File: config.mk
export PLATFORM = ihp-sg13g2
export DESIGN_NAME = axi_id_remap_table_flat
export DESIGN_NICKNAME = d
export VERILOG_FILES = /design/src/rtl/axi_id_remap_pkg.sv /design/src/rtl/axi_id_remap_table_if.sv /design/src/rtl/axi_id_remap_ff1.sv /design/src/rtl/axi_id_remap_table.sv /design/src/flat_wrapper.sv
export SDC_FILE = /design/constraint.sdc
export NUM_CORES = 1
export LEC_CHECK = 0
export ABC_AREA = 1
export ABC_CLOCK_PERIOD_IN_PS = 2610
export BUFFER_PORTS_ARGS = -buffer_cell sg13g2_buf_2
export CAP_MARGIN = 25
export CORE_ASPECT_RATIO = 0.5
export CORE_MARGIN = 24
export CORE_UTILIZATION = 25
export CTS_CLUSTER_DIAMETER = 30
export DETAILED_ROUTE_END_ITERATION = 7
export GPL_ROUTABILITY_DRIVEN = 0
export PLACE_DENSITY_LB_ADDON = 0.25
export SLEW_MARGIN = 20
export SYNTH_ARGS = -nofsm -noshare
export SYNTH_HDL_FRONTEND = slang
export SYNTH_SLANG_ARGS = --single-unit
File: constraint.sdc
create_clock -name clk -period 2.61 [get_ports clk]
set_input_delay 0.522 -clock clk [delete_from_list [all_inputs] [get_ports clk]]
set_output_delay 0.522 -clock clk [all_outputs]
set_load 0.005 [all_outputs]
File: src/rtl/axi_id_remap_pkg.sv
// axi_id_remap_pkg: slot record, remapper widths and the matching-slot encoder.
package axi_id_remap_pkg;
    localparam int ID_IN_W = 8;
    localparam int ID_OUT_W = 4;
    localparam int CNT_W = 4;
    localparam int NS = 2 ** ID_OUT_W;
    localparam logic [CNT_W-1:0] CMAX = '1;
    typedef struct packed {
        logic busy;
        logic [ID_IN_W-1:0] id;
        logic [CNT_W-1:0] cnt;
    } slot_t;
    typedef slot_t [NS-1:0] slots_t;
    // returns {hit, index}; at most one busy slot ever holds a given id
    function automatic logic [ID_OUT_W:0] match_enc(slots_t s, logic [ID_IN_W-1:0] id);
        match_enc = '0;
        for (int i = 0; i < NS; i++)
            if (s[i].busy && s[i].id == id) match_enc = {1'b1, ID_OUT_W'(i)};
    endfunction
endpackage

File: src/rtl/axi_id_remap_table_if.sv
// axi_id_remap_table_if: allocation, release and status signals of the slot table.
interface axi_id_remap_table_if;
    import axi_id_remap_pkg::*;
    logic alloc_valid;
    logic [ID_IN_W-1:0] alloc_id;
    logic alloc_ready;
    logic [ID_OUT_W-1:0] alloc_slot;
    logic alloc_fire;
    logic rel_valid;
    logic [ID_OUT_W-1:0] rel_slot;
    logic [ID_IN_W-1:0] rel_id;
    logic rel_hit;
    logic empty;
    logic [ID_OUT_W:0] busy_slots;
    modport master(output alloc_valid, alloc_id, alloc_fire, rel_valid, rel_slot,
                   input alloc_ready, alloc_slot, rel_id, rel_hit, empty, busy_slots);
    modport slave(input alloc_valid, alloc_id, alloc_fire, rel_valid, rel_slot,
                  output alloc_ready, alloc_slot, rel_id, rel_hit, empty, busy_slots);
endinterface

File: src/rtl/axi_id_remap_ff1.sv
// axi_id_remap_ff1: lowest-index set bit of a free mask, as index plus found flag.
module axi_id_remap_ff1 #(
    parameter int NS = 16,
    localparam int W = $clog2(NS)
) (
    input logic [NS-1:0] free,
    output logic [W-1:0] idx,
    output logic found
);
    logic [NS-1:0] oh;
    assign oh = free & (~free + NS'(1));
    assign found = |free;
    always_comb begin
        idx = '0;
        for (int i = 0; i < NS; i++)
            idx = oh[i] ? idx | W'(i) : idx;
    end
endmodule

File: src/rtl/axi_id_remap_table.sv
// axi_id_remap_table: maps upstream IDs onto downstream slots and counts
// outstanding transactions per slot; restores upstream IDs on responses.
module axi_id_remap_table
    import axi_id_remap_pkg::*;
(
    input logic clk,
    input logic rst_n,
    axi_id_remap_table_if.slave bus
);
    slots_t s, s_nxt;
    logic [NS-1:0] free, inc, dec;
    logic [ID_OUT_W-1:0] free_idx, m_idx;
    logic free_found, m_hit;
    logic [ID_OUT_W:0] cnt_busy;

    always_comb
        for (int i = 0; i < NS; i++) free[i] = ~s[i].busy;

    axi_id_remap_ff1 #(.NS(NS)) u_ff1 (.free(free), .idx(free_idx), .found(free_found));

    assign {m_hit, m_idx} = match_enc(s, bus.alloc_id);
    assign bus.alloc_slot = m_hit ? m_idx : free_found ? free_idx : '0;
    assign bus.alloc_ready = m_hit ? s[m_idx].cnt != CMAX : free_found;
    assign bus.rel_id = s[bus.rel_slot].id;
    assign bus.rel_hit = s[bus.rel_slot].busy;

    // alloc and release on one slot cancel; selection always sees pre-edge state
    always_comb begin
        s_nxt = s;
        for (int i = 0; i < NS; i++) begin
            inc[i] = bus.alloc_fire && bus.alloc_slot == ID_OUT_W'(i);
            dec[i] = bus.rel_valid && bus.rel_hit && bus.rel_slot == ID_OUT_W'(i);
            s_nxt[i].cnt = s[i].cnt + CNT_W'(inc[i]) - CNT_W'(dec[i]);
            s_nxt[i].busy = s_nxt[i].cnt != '0;
            s_nxt[i].id = inc[i] && !s[i].busy ? bus.alloc_id : s[i].id;
        end
    end

    always_ff @(posedge clk or negedge rst_n)
        if (!rst_n) s <= '0;
        else s <= s_nxt;

    always_comb begin
        cnt_busy = '0;
        for (int i = 0; i < NS; i++) cnt_busy = cnt_busy + (ID_OUT_W + 1)'(s[i].busy);
    end
    assign bus.busy_slots = cnt_busy;
    assign bus.empty = cnt_busy == '0;
endmodule

File: src/flat_wrapper.sv
// flat-port wrapper written by rule: the top's interface ports become plain ports
module axi_id_remap_table_flat import axi_id_remap_pkg::*;
  (clk, rst_n, bus_alloc_valid, bus_alloc_id, bus_alloc_fire, bus_rel_valid, bus_rel_slot, bus_alloc_ready, bus_alloc_slot, bus_rel_id, bus_rel_hit, bus_empty, bus_busy_slots);
  axi_id_remap_table_if bus_i ();
  input logic clk;
  input logic rst_n;
  input wire logic [$bits(bus_i.alloc_valid)-1:0] bus_alloc_valid;
  input wire logic [$bits(bus_i.alloc_id)-1:0] bus_alloc_id;
  input wire logic [$bits(bus_i.alloc_fire)-1:0] bus_alloc_fire;
  input wire logic [$bits(bus_i.rel_valid)-1:0] bus_rel_valid;
  input wire logic [$bits(bus_i.rel_slot)-1:0] bus_rel_slot;
  output wire logic [$bits(bus_i.alloc_ready)-1:0] bus_alloc_ready;
  output wire logic [$bits(bus_i.alloc_slot)-1:0] bus_alloc_slot;
  output wire logic [$bits(bus_i.rel_id)-1:0] bus_rel_id;
  output wire logic [$bits(bus_i.rel_hit)-1:0] bus_rel_hit;
  output wire logic [$bits(bus_i.empty)-1:0] bus_empty;
  output wire logic [$bits(bus_i.busy_slots)-1:0] bus_busy_slots;
  assign bus_i.alloc_valid = bus_alloc_valid;
  assign bus_i.alloc_id = bus_alloc_id;
  assign bus_i.alloc_fire = bus_alloc_fire;
  assign bus_i.rel_valid = bus_rel_valid;
  assign bus_i.rel_slot = bus_rel_slot;
  assign bus_alloc_ready = bus_i.alloc_ready;
  assign bus_alloc_slot = bus_i.alloc_slot;
  assign bus_rel_id = bus_i.rel_id;
  assign bus_rel_hit = bus_i.rel_hit;
  assign bus_empty = bus_i.empty;
  assign bus_busy_slots = bus_i.busy_slots;
  axi_id_remap_table u_core (.clk(clk), .rst_n(rst_n), .bus(bus_i));
endmodule
-- Word-level counts from Yosys, hierarchy flattened
Cells that the tools add are included.
- order comparisons: 2
- equal/unequal tests: 47
- muxes and demuxes: 38
- add/subtract/negate cells: 48
- bitwise operators: 18
- reduce and logical (&&, ||, !) cells: 101
- operators by type and width (cell ; count):
    == test 8 bit ; 16
    binary-select mux 13 bit (select 4 bit) ; 2
    2-to-1 mux 5 bit ; 16
    adder 5 x 1 -> 5 bit ; 14
    logical AND 1 bit ; 65
    adder 4 x 1 -> 4 bit ; 16
    == test 4 bit (second input constant) ; 16
    nonzero test 4 bit ; 16
    subtractor 4 x 1 -> 4 bit ; 16
    2-to-1 mux 4 bit ; 11
    == test 4 x 3 -> 1 bit (second input constant) ; 8
    adder 16 x 1 -> 16 bit (second input constant) ; 1
    AND 16 bit ; 1
    == test 4 x 2 -> 1 bit (second input constant) ; 4
    zero test 1 bit ; 16
    inverter 1 bit ; 16
    inverter 16 bit ; 1
    OR reduction 16 bit ; 1
    2-to-1 mux 13 bit ; 1
    2-to-1 mux 3 bit ; 4
    less-than comparator 4 x 5 -> 1 bit (second input constant) ; 2
    == test 4 x 1 -> 1 bit (second input constant) ; 2
    zero test 4 bit ; 2
    zero test 5 bit ; 1
    4 further kinds ; 6
- bits in registers: 208
- word-level logic and storage cells: 302
- input bits: 17
- output and inout port bits: 20

-- Depth between registers and ports, before layout
- depth after elaboration: 26
- gate-level depth with buffers: 31
- gate-level depth less buffers: 28

-- Modules after synthesis
From an unflattened synthesis, not the netlist that was laid out.
- cells, all modules: 1978
- area total of the unflattened synthesis: 27368.7 um2
- modules (own cells, without submodules) (module ; area each (um2) ; seq. area each (um2) ; cells an instance ; times used):
    axi_id_remap_table ; 26927.8 ; 10189.7 ; 1926 ; 1
    axi_id_remap_ff1 ; 440.9 ; 0.0 ; 52 ; 1

-- Worst setup path after synthesis
Ideal clock, no wire load.
- path type: input port to output port
- from: input bus_alloc_id[1]
- to: output bus_alloc_ready
- slack: -0.002 ns
- cell stages on the path: 30
- buffers on the path: 2
- required time: 2.088 ns
- data arrival time: 2.090 ns
- path through: buf_4 -> inv_4 -> nand2_1 -> nand2_1 -> nor2_1 -> nand3_1 -> nor2_1 -> nand2_1 -> nand2_1 -> nand2_1 -> nand2_1 -> nand2_1 -> nand2_1 -> nand2_1 -> nand2_1 -> nand2_1 -> nand2_1 -> nand2_1 -> nand2_1 -> nand2_1 -> nand2_1 -> buf_2 -> inv_1 -> nand2b_1 -> nand3_1 -> nand3_1 -> nand2_1 -> nand2_1 -> nand2_1 -> nor2b_1
- longest elaborated chain between the ends: 21
- elaborated cells between the ends (all ways): 52
- classes of those cells: 17 x eq/ne; 19 x mux; 16 x reduce/logical
- RTL lines (what ; RTL line ; text):
    start, declared ; flat_wrapper.sv:8 ; input wire logic [$bits(bus_i.alloc_id)-1:0] bus_alloc_id;
    == test 8 bit ; axi_id_remap_pkg.sv:18 ; if (s[i].busy && s[i].id == id) match_enc = {1'b1, ID_OUT_W'(i)};
    logical AND 1 bit ; axi_id_remap_pkg.sv:18 ;
    2-to-1 mux 5 bit (14 in a row) ; axi_id_remap_pkg.sv:18 ;
    2-to-1 mux 5 bit * ; axi_id_remap_pkg.sv:18 ;
    binary-select mux 13 bit (select 4 bit) ; axi_id_remap_table.sv:23 ; assign bus.alloc_ready = m_hit ? s[m_idx].cnt != CMAX : free_found;
    2-to-1 mux 4 bit (implied by the code) ; axi_id_remap_table.sv:23 ;
    inequality test 4 bit ; axi_id_remap_table.sv:23 ;
    2-to-1 mux 1 bit * ; axi_id_remap_table.sv:23 ;
    end, declared ; flat_wrapper.sv:12 ; output wire logic [$bits(bus_i.alloc_ready)-1:0] bus_alloc_ready;
Every way passes the cells marked *; elsewhere a longest branch is shown, timed or not. The select of a mux whose other input is x is not followed.

-- Final worst setup path
- from: register u_core.s[25] (netlist name)
- to: output bus_empty
- longest elaborated chain between the ends: 16
- RTL lines (what ; RTL line ; text):
    start, declared ; axi_id_remap_table.sv:10 ; slots_t s, s_nxt;
    start signal, assigned ; axi_id_remap_table.sv:41 ; else s <= s_nxt;
    adder 1 x 1 -> 2 bit ; axi_id_remap_table.sv:45 ; for (int i = 0; i < NS; i++) cnt_busy = cnt_busy + (ID_OUT_W + 1)'(s[i].busy);
    adder 5 x 1 -> 5 bit (14 in a row) ; axi_id_remap_table.sv:45 ;
    zero test 5 bit ; axi_id_remap_table.sv:48 ; assign bus.empty = cnt_busy == '0;
    end, declared ; flat_wrapper.sv:16 ; output wire logic [$bits(bus_i.empty)-1:0] bus_empty;
Every way passes these cells.

==> metrics.yaml <==
worst_setup_path:
  crit_type: "reg2out"
  arrival_ns: 2.39
  crit_top_cell: "xnor2_1"
  critPathMaxFanout: 3
  worstPathCellList: "xnor2_1 -> xnor2_1 -> xnor2_1 -> buf_2 -> xnor2_1 -> nand2_1 -> and2_2 -> xor2_1 -> xnor2_1 -> nand2_1 -> nand3_1 -> nand2_1 -> xnor2_1 -> nor2_2 -> nor2b_2 -> nor2b_2 -> xnor2_1 -> nand2_2 -> nor2_1 -> buf_2"
  start_kind: "flop"
  reg2reg_slack_ns: -0.11
  r2r-end: "u_core.s[181]"
  slowest_delay_ns: 0.19
  rr_startpoint: "u_core.s[25]"
  required_ns: 2.09
  critPathSlowestCell: "dfrbpq_2"
  worst_r2r_path_depth: 28
  endpoint_kind: "output pin"
synth:
  synthesis.instances: 1821
  syn_nets: 1838
  synth_seq_cells: 208
  yosysUniqueCellTypes: 37
  yosysWarningCount: 1
  mappedNetlistArea_um2: 25690
  synth_comb_area_leader: "simple AND/OR/NAND/NOR gates"
  muxShareOfSynthArea_pct: 2.119
  synth_compound_area_share_pct: 11.08
  yosys.area_share.simple_pct: 26.45
  ys_seq_area_share_pct: 39.67
  synthXorXnorAreaFrac_pct: 8.986
  synth_area_per_cell_um2: 14.11
hold_path:
  hp-start: "u_core.s[126]"
  hold_path.class: "reg2reg"
  hold_path_end: "u_core.s[126]"
  holdPathStages: 2
cts:
  path_clk_slew_ns: 0.02
  clock-sinks: 208
  clk_latency_ns: 0.32
  cts_buffers: 83
  cts_buffer_depth: 3
  htree_levels: 4
  cts_hold_buf: 0
  cts_tree: "done"
  root_buffer: "buf_16"
place:
  port_buffers: 35
  place_hpwl_um: 51320
  dp_cells: 2176
power_and_ir_drop:
  switching_share_pct: 30.98
  power_frac_comb_pct: 42.3
  pwr-share-clk_pct: 30.9
  p_int_w: 0.01684
  switchingPower_w: 0.007561
  power_density_nw_per_um2: 680.2
  p_seq_share_pct: 26.8
  ir_drop_uv: 25290
  leakagePower_nw: 4372
floorplan:
  core_um2: 101100
  taps: 0
  start_util_pct: 25.42
  dieHeight_um: 274.7
  rows: 59
  die-area_um2: 137700
  die_w_um: 501.3
  io_pins: 37
grt:
  track_usage_pct: 6.065
  grt_pass1_wl_um: 97870
  gr-total-overflow: 0
  grt_pass1_vias: 13940
  grt_max_degree: 17
  antenna_found_initial: 0
route:
  vias: 13700
  firstDrtPassIters: 5
  drt-total-wl_um: 66070
  drtAntennaViolNets: 0
  drt_iter0_drc: 704
  wl_per_cell_um: 27.61
  drcViolationCount: 0
  viasPerCell: 5.726
cells_and_area:
  top_register: "u_core.s"
  num_antenna_cells: 0
  reg_top3: "u_core.s: 208 flops"
  layout_commonest_cell: "buf_1"
  area_growth_pct: 39.70
  largest_reg_flops: 208
  instances_no_fill: 2393
  final_util_pct: 35.51
  nNetsFinal: 2356
  drive_gt1_share_pct: 24.24
  final_cell_mix: "buf_1 (348), nand2_1 (224), dfrbpq_1 (207)"
timing:
  hold_viol_final: 0
  rsz0062_at_grt: "yes"
  slew_viol_final: 0
  max_slew.worst_pin.slew_ns: 0.2864
  worst_hold_slack_ns: 0.3251
  drv_fanout: 1
  period_needed_ns: 2.914
  finClkSkew_ns: 0.01291
  setup_viol: 114
  min_period_over_period_pct: 111.6
  relSlewSlack_pct: 88.58
  fmax_mhz: 343.2
  setup_slack_ns: -0.3040
run_status:
  violations: "max-fanout violations, negative setup slack"
  status: "finished with violations"
job:
  maxCapViolations: 0
-- critical path: cells and delay by family (launching register included) --
kind,cells,cell delay [ns]
xor gates and xnor gates,8,0.99
buffers and inverters,2,0.20
and+or+nand+nor,10,0.71
DFF,1,0.19
-- through the flow --
stage | TNS [ns] | instance area [um^2] | setup slack [ns] | power, W
final | -6.387 | 35880 | -0.3040 | 0.02441
after CTS | -1.891 | 34690 | -0.3380 | 0.02349
after floorplan | 0 | 25690 | 0.04297 | 0.01190
after global routing | -32.69 | 35880 | -0.5609 | 0.02571
after detailed placement | -128.23 | 28450 | -0.7763 | 0.01510
after global placement | -131.22 | 28450 | -0.7829 | 0.01505
-- timing repair --
action / CTS / global route
setup buffers: 36 / 51
cloned: 0 / 0
pin swaps: 66 / 90
gates resized for setup: 159 / 166
setup endpoints to repair: 219 / 205
-- synth_stat cells --
master	count	area share [%]
nor4_1	14	0.59
buf_1	60	1.7
nand2b_2	2	0.11
inv_4	7	0.30
a21oi_1	109	3.9
a221oi_1	6	0.34
buf_16	1	0.18
inv_1	170	3.6
or4_1	9	0.51
and2_1	15	0.53
buf_2	25	0.88
nor3_2	6	0.38
nand3b_1	1	0.049
nand3_1	104	3.7
nor2_1	153	4.3
xor2_1	42	2.4
a22oi_1	86	3.6
dfrbpq_1	208	40
nand4_1	48	2.0
nor3_1	18	0.64
xnor2_1	117	6.6
o21ai_1	89	3.1
buf_4	25	1.4
mux2_1	30	2.1
a21oi_2	2	0.11
nor2b_2	14	0.69
nor2b_1	22	0.78
or2_2	1	0.042
or2_1	1	0.035
nand2b_1	55	1.9
nor2_2	13	0.55
inv_2	8	0.23
nand2_1	299	8.4
buf_8	37	3.4
and3_1	2	0.099
nand2_2	20	0.85
nor4_2	2	0.17
-- power by group through the flow --
stage / combinational (W) / clock (W) / sequential [W]
after floorplan: 0.00572 / 0 / 0.00618
after global placement: 0.00848 / 0 / 0.00657
after detailed placement: 0.00854 / 0 / 0.00656
after CTS: 0.00939 / 0.00756 / 0.00655
after global routing: 0.0113 / 0.00776 / 0.00666
final: 0.0103 / 0.00753 / 0.00654
-- layout make-up --
cell class	count	area, um^2
Fill cell	6507	65170
Multi-Input combinational cell	1280	13090
Sequential cell	208	10190
Timing Repair Buffer	581	6621
Clock buffer	108	4659
Inverter	185	1119
Clock inverter	31	201.4
-- layer usage --
metal	track usage (%)	share of wire [%]	up-vias	routed length, um
Metal5	0	0.0045	-	3
Metal4	0.07813	2.6	2	1737
Metal1	-	-	7218	-
Metal2	14.56	53	6223	34930
Metal3	10.04	45	260	29410
-- cell families (layout without fill, tap and decap cells) --
kind of cell | Yosys count | in the layout
simple gates | 799 | 799
mux | 30 | 30
compound gates | 292 | 292
xor+xnor | 159 | 159
flops | 208 | 208
buf+inv | 333 | 905
-- worst max-delay path by stage --
| stage | start | endpoint | slack (ns) | depth (start not counted) |
|---|---|---|---|---|
| global route | u_core.s[25] | bus_empty | -0.56 | 20 |
| global placement | bus_alloc_id[0] | u_core.s[138] | -0.78 | 23 |
| detailed placement | bus_alloc_id[0] | u_core.s[136] | -0.78 | 23 |
| finish | u_core.s[25] | bus_empty | -0.30 | 20 |
| CTS | u_core.s[25] | bus_empty | -0.34 | 20 |
| floorplan | bus_alloc_id[1] | bus_alloc_ready | 0.04 | 30 |
Power figures use the tool's default switching activity.
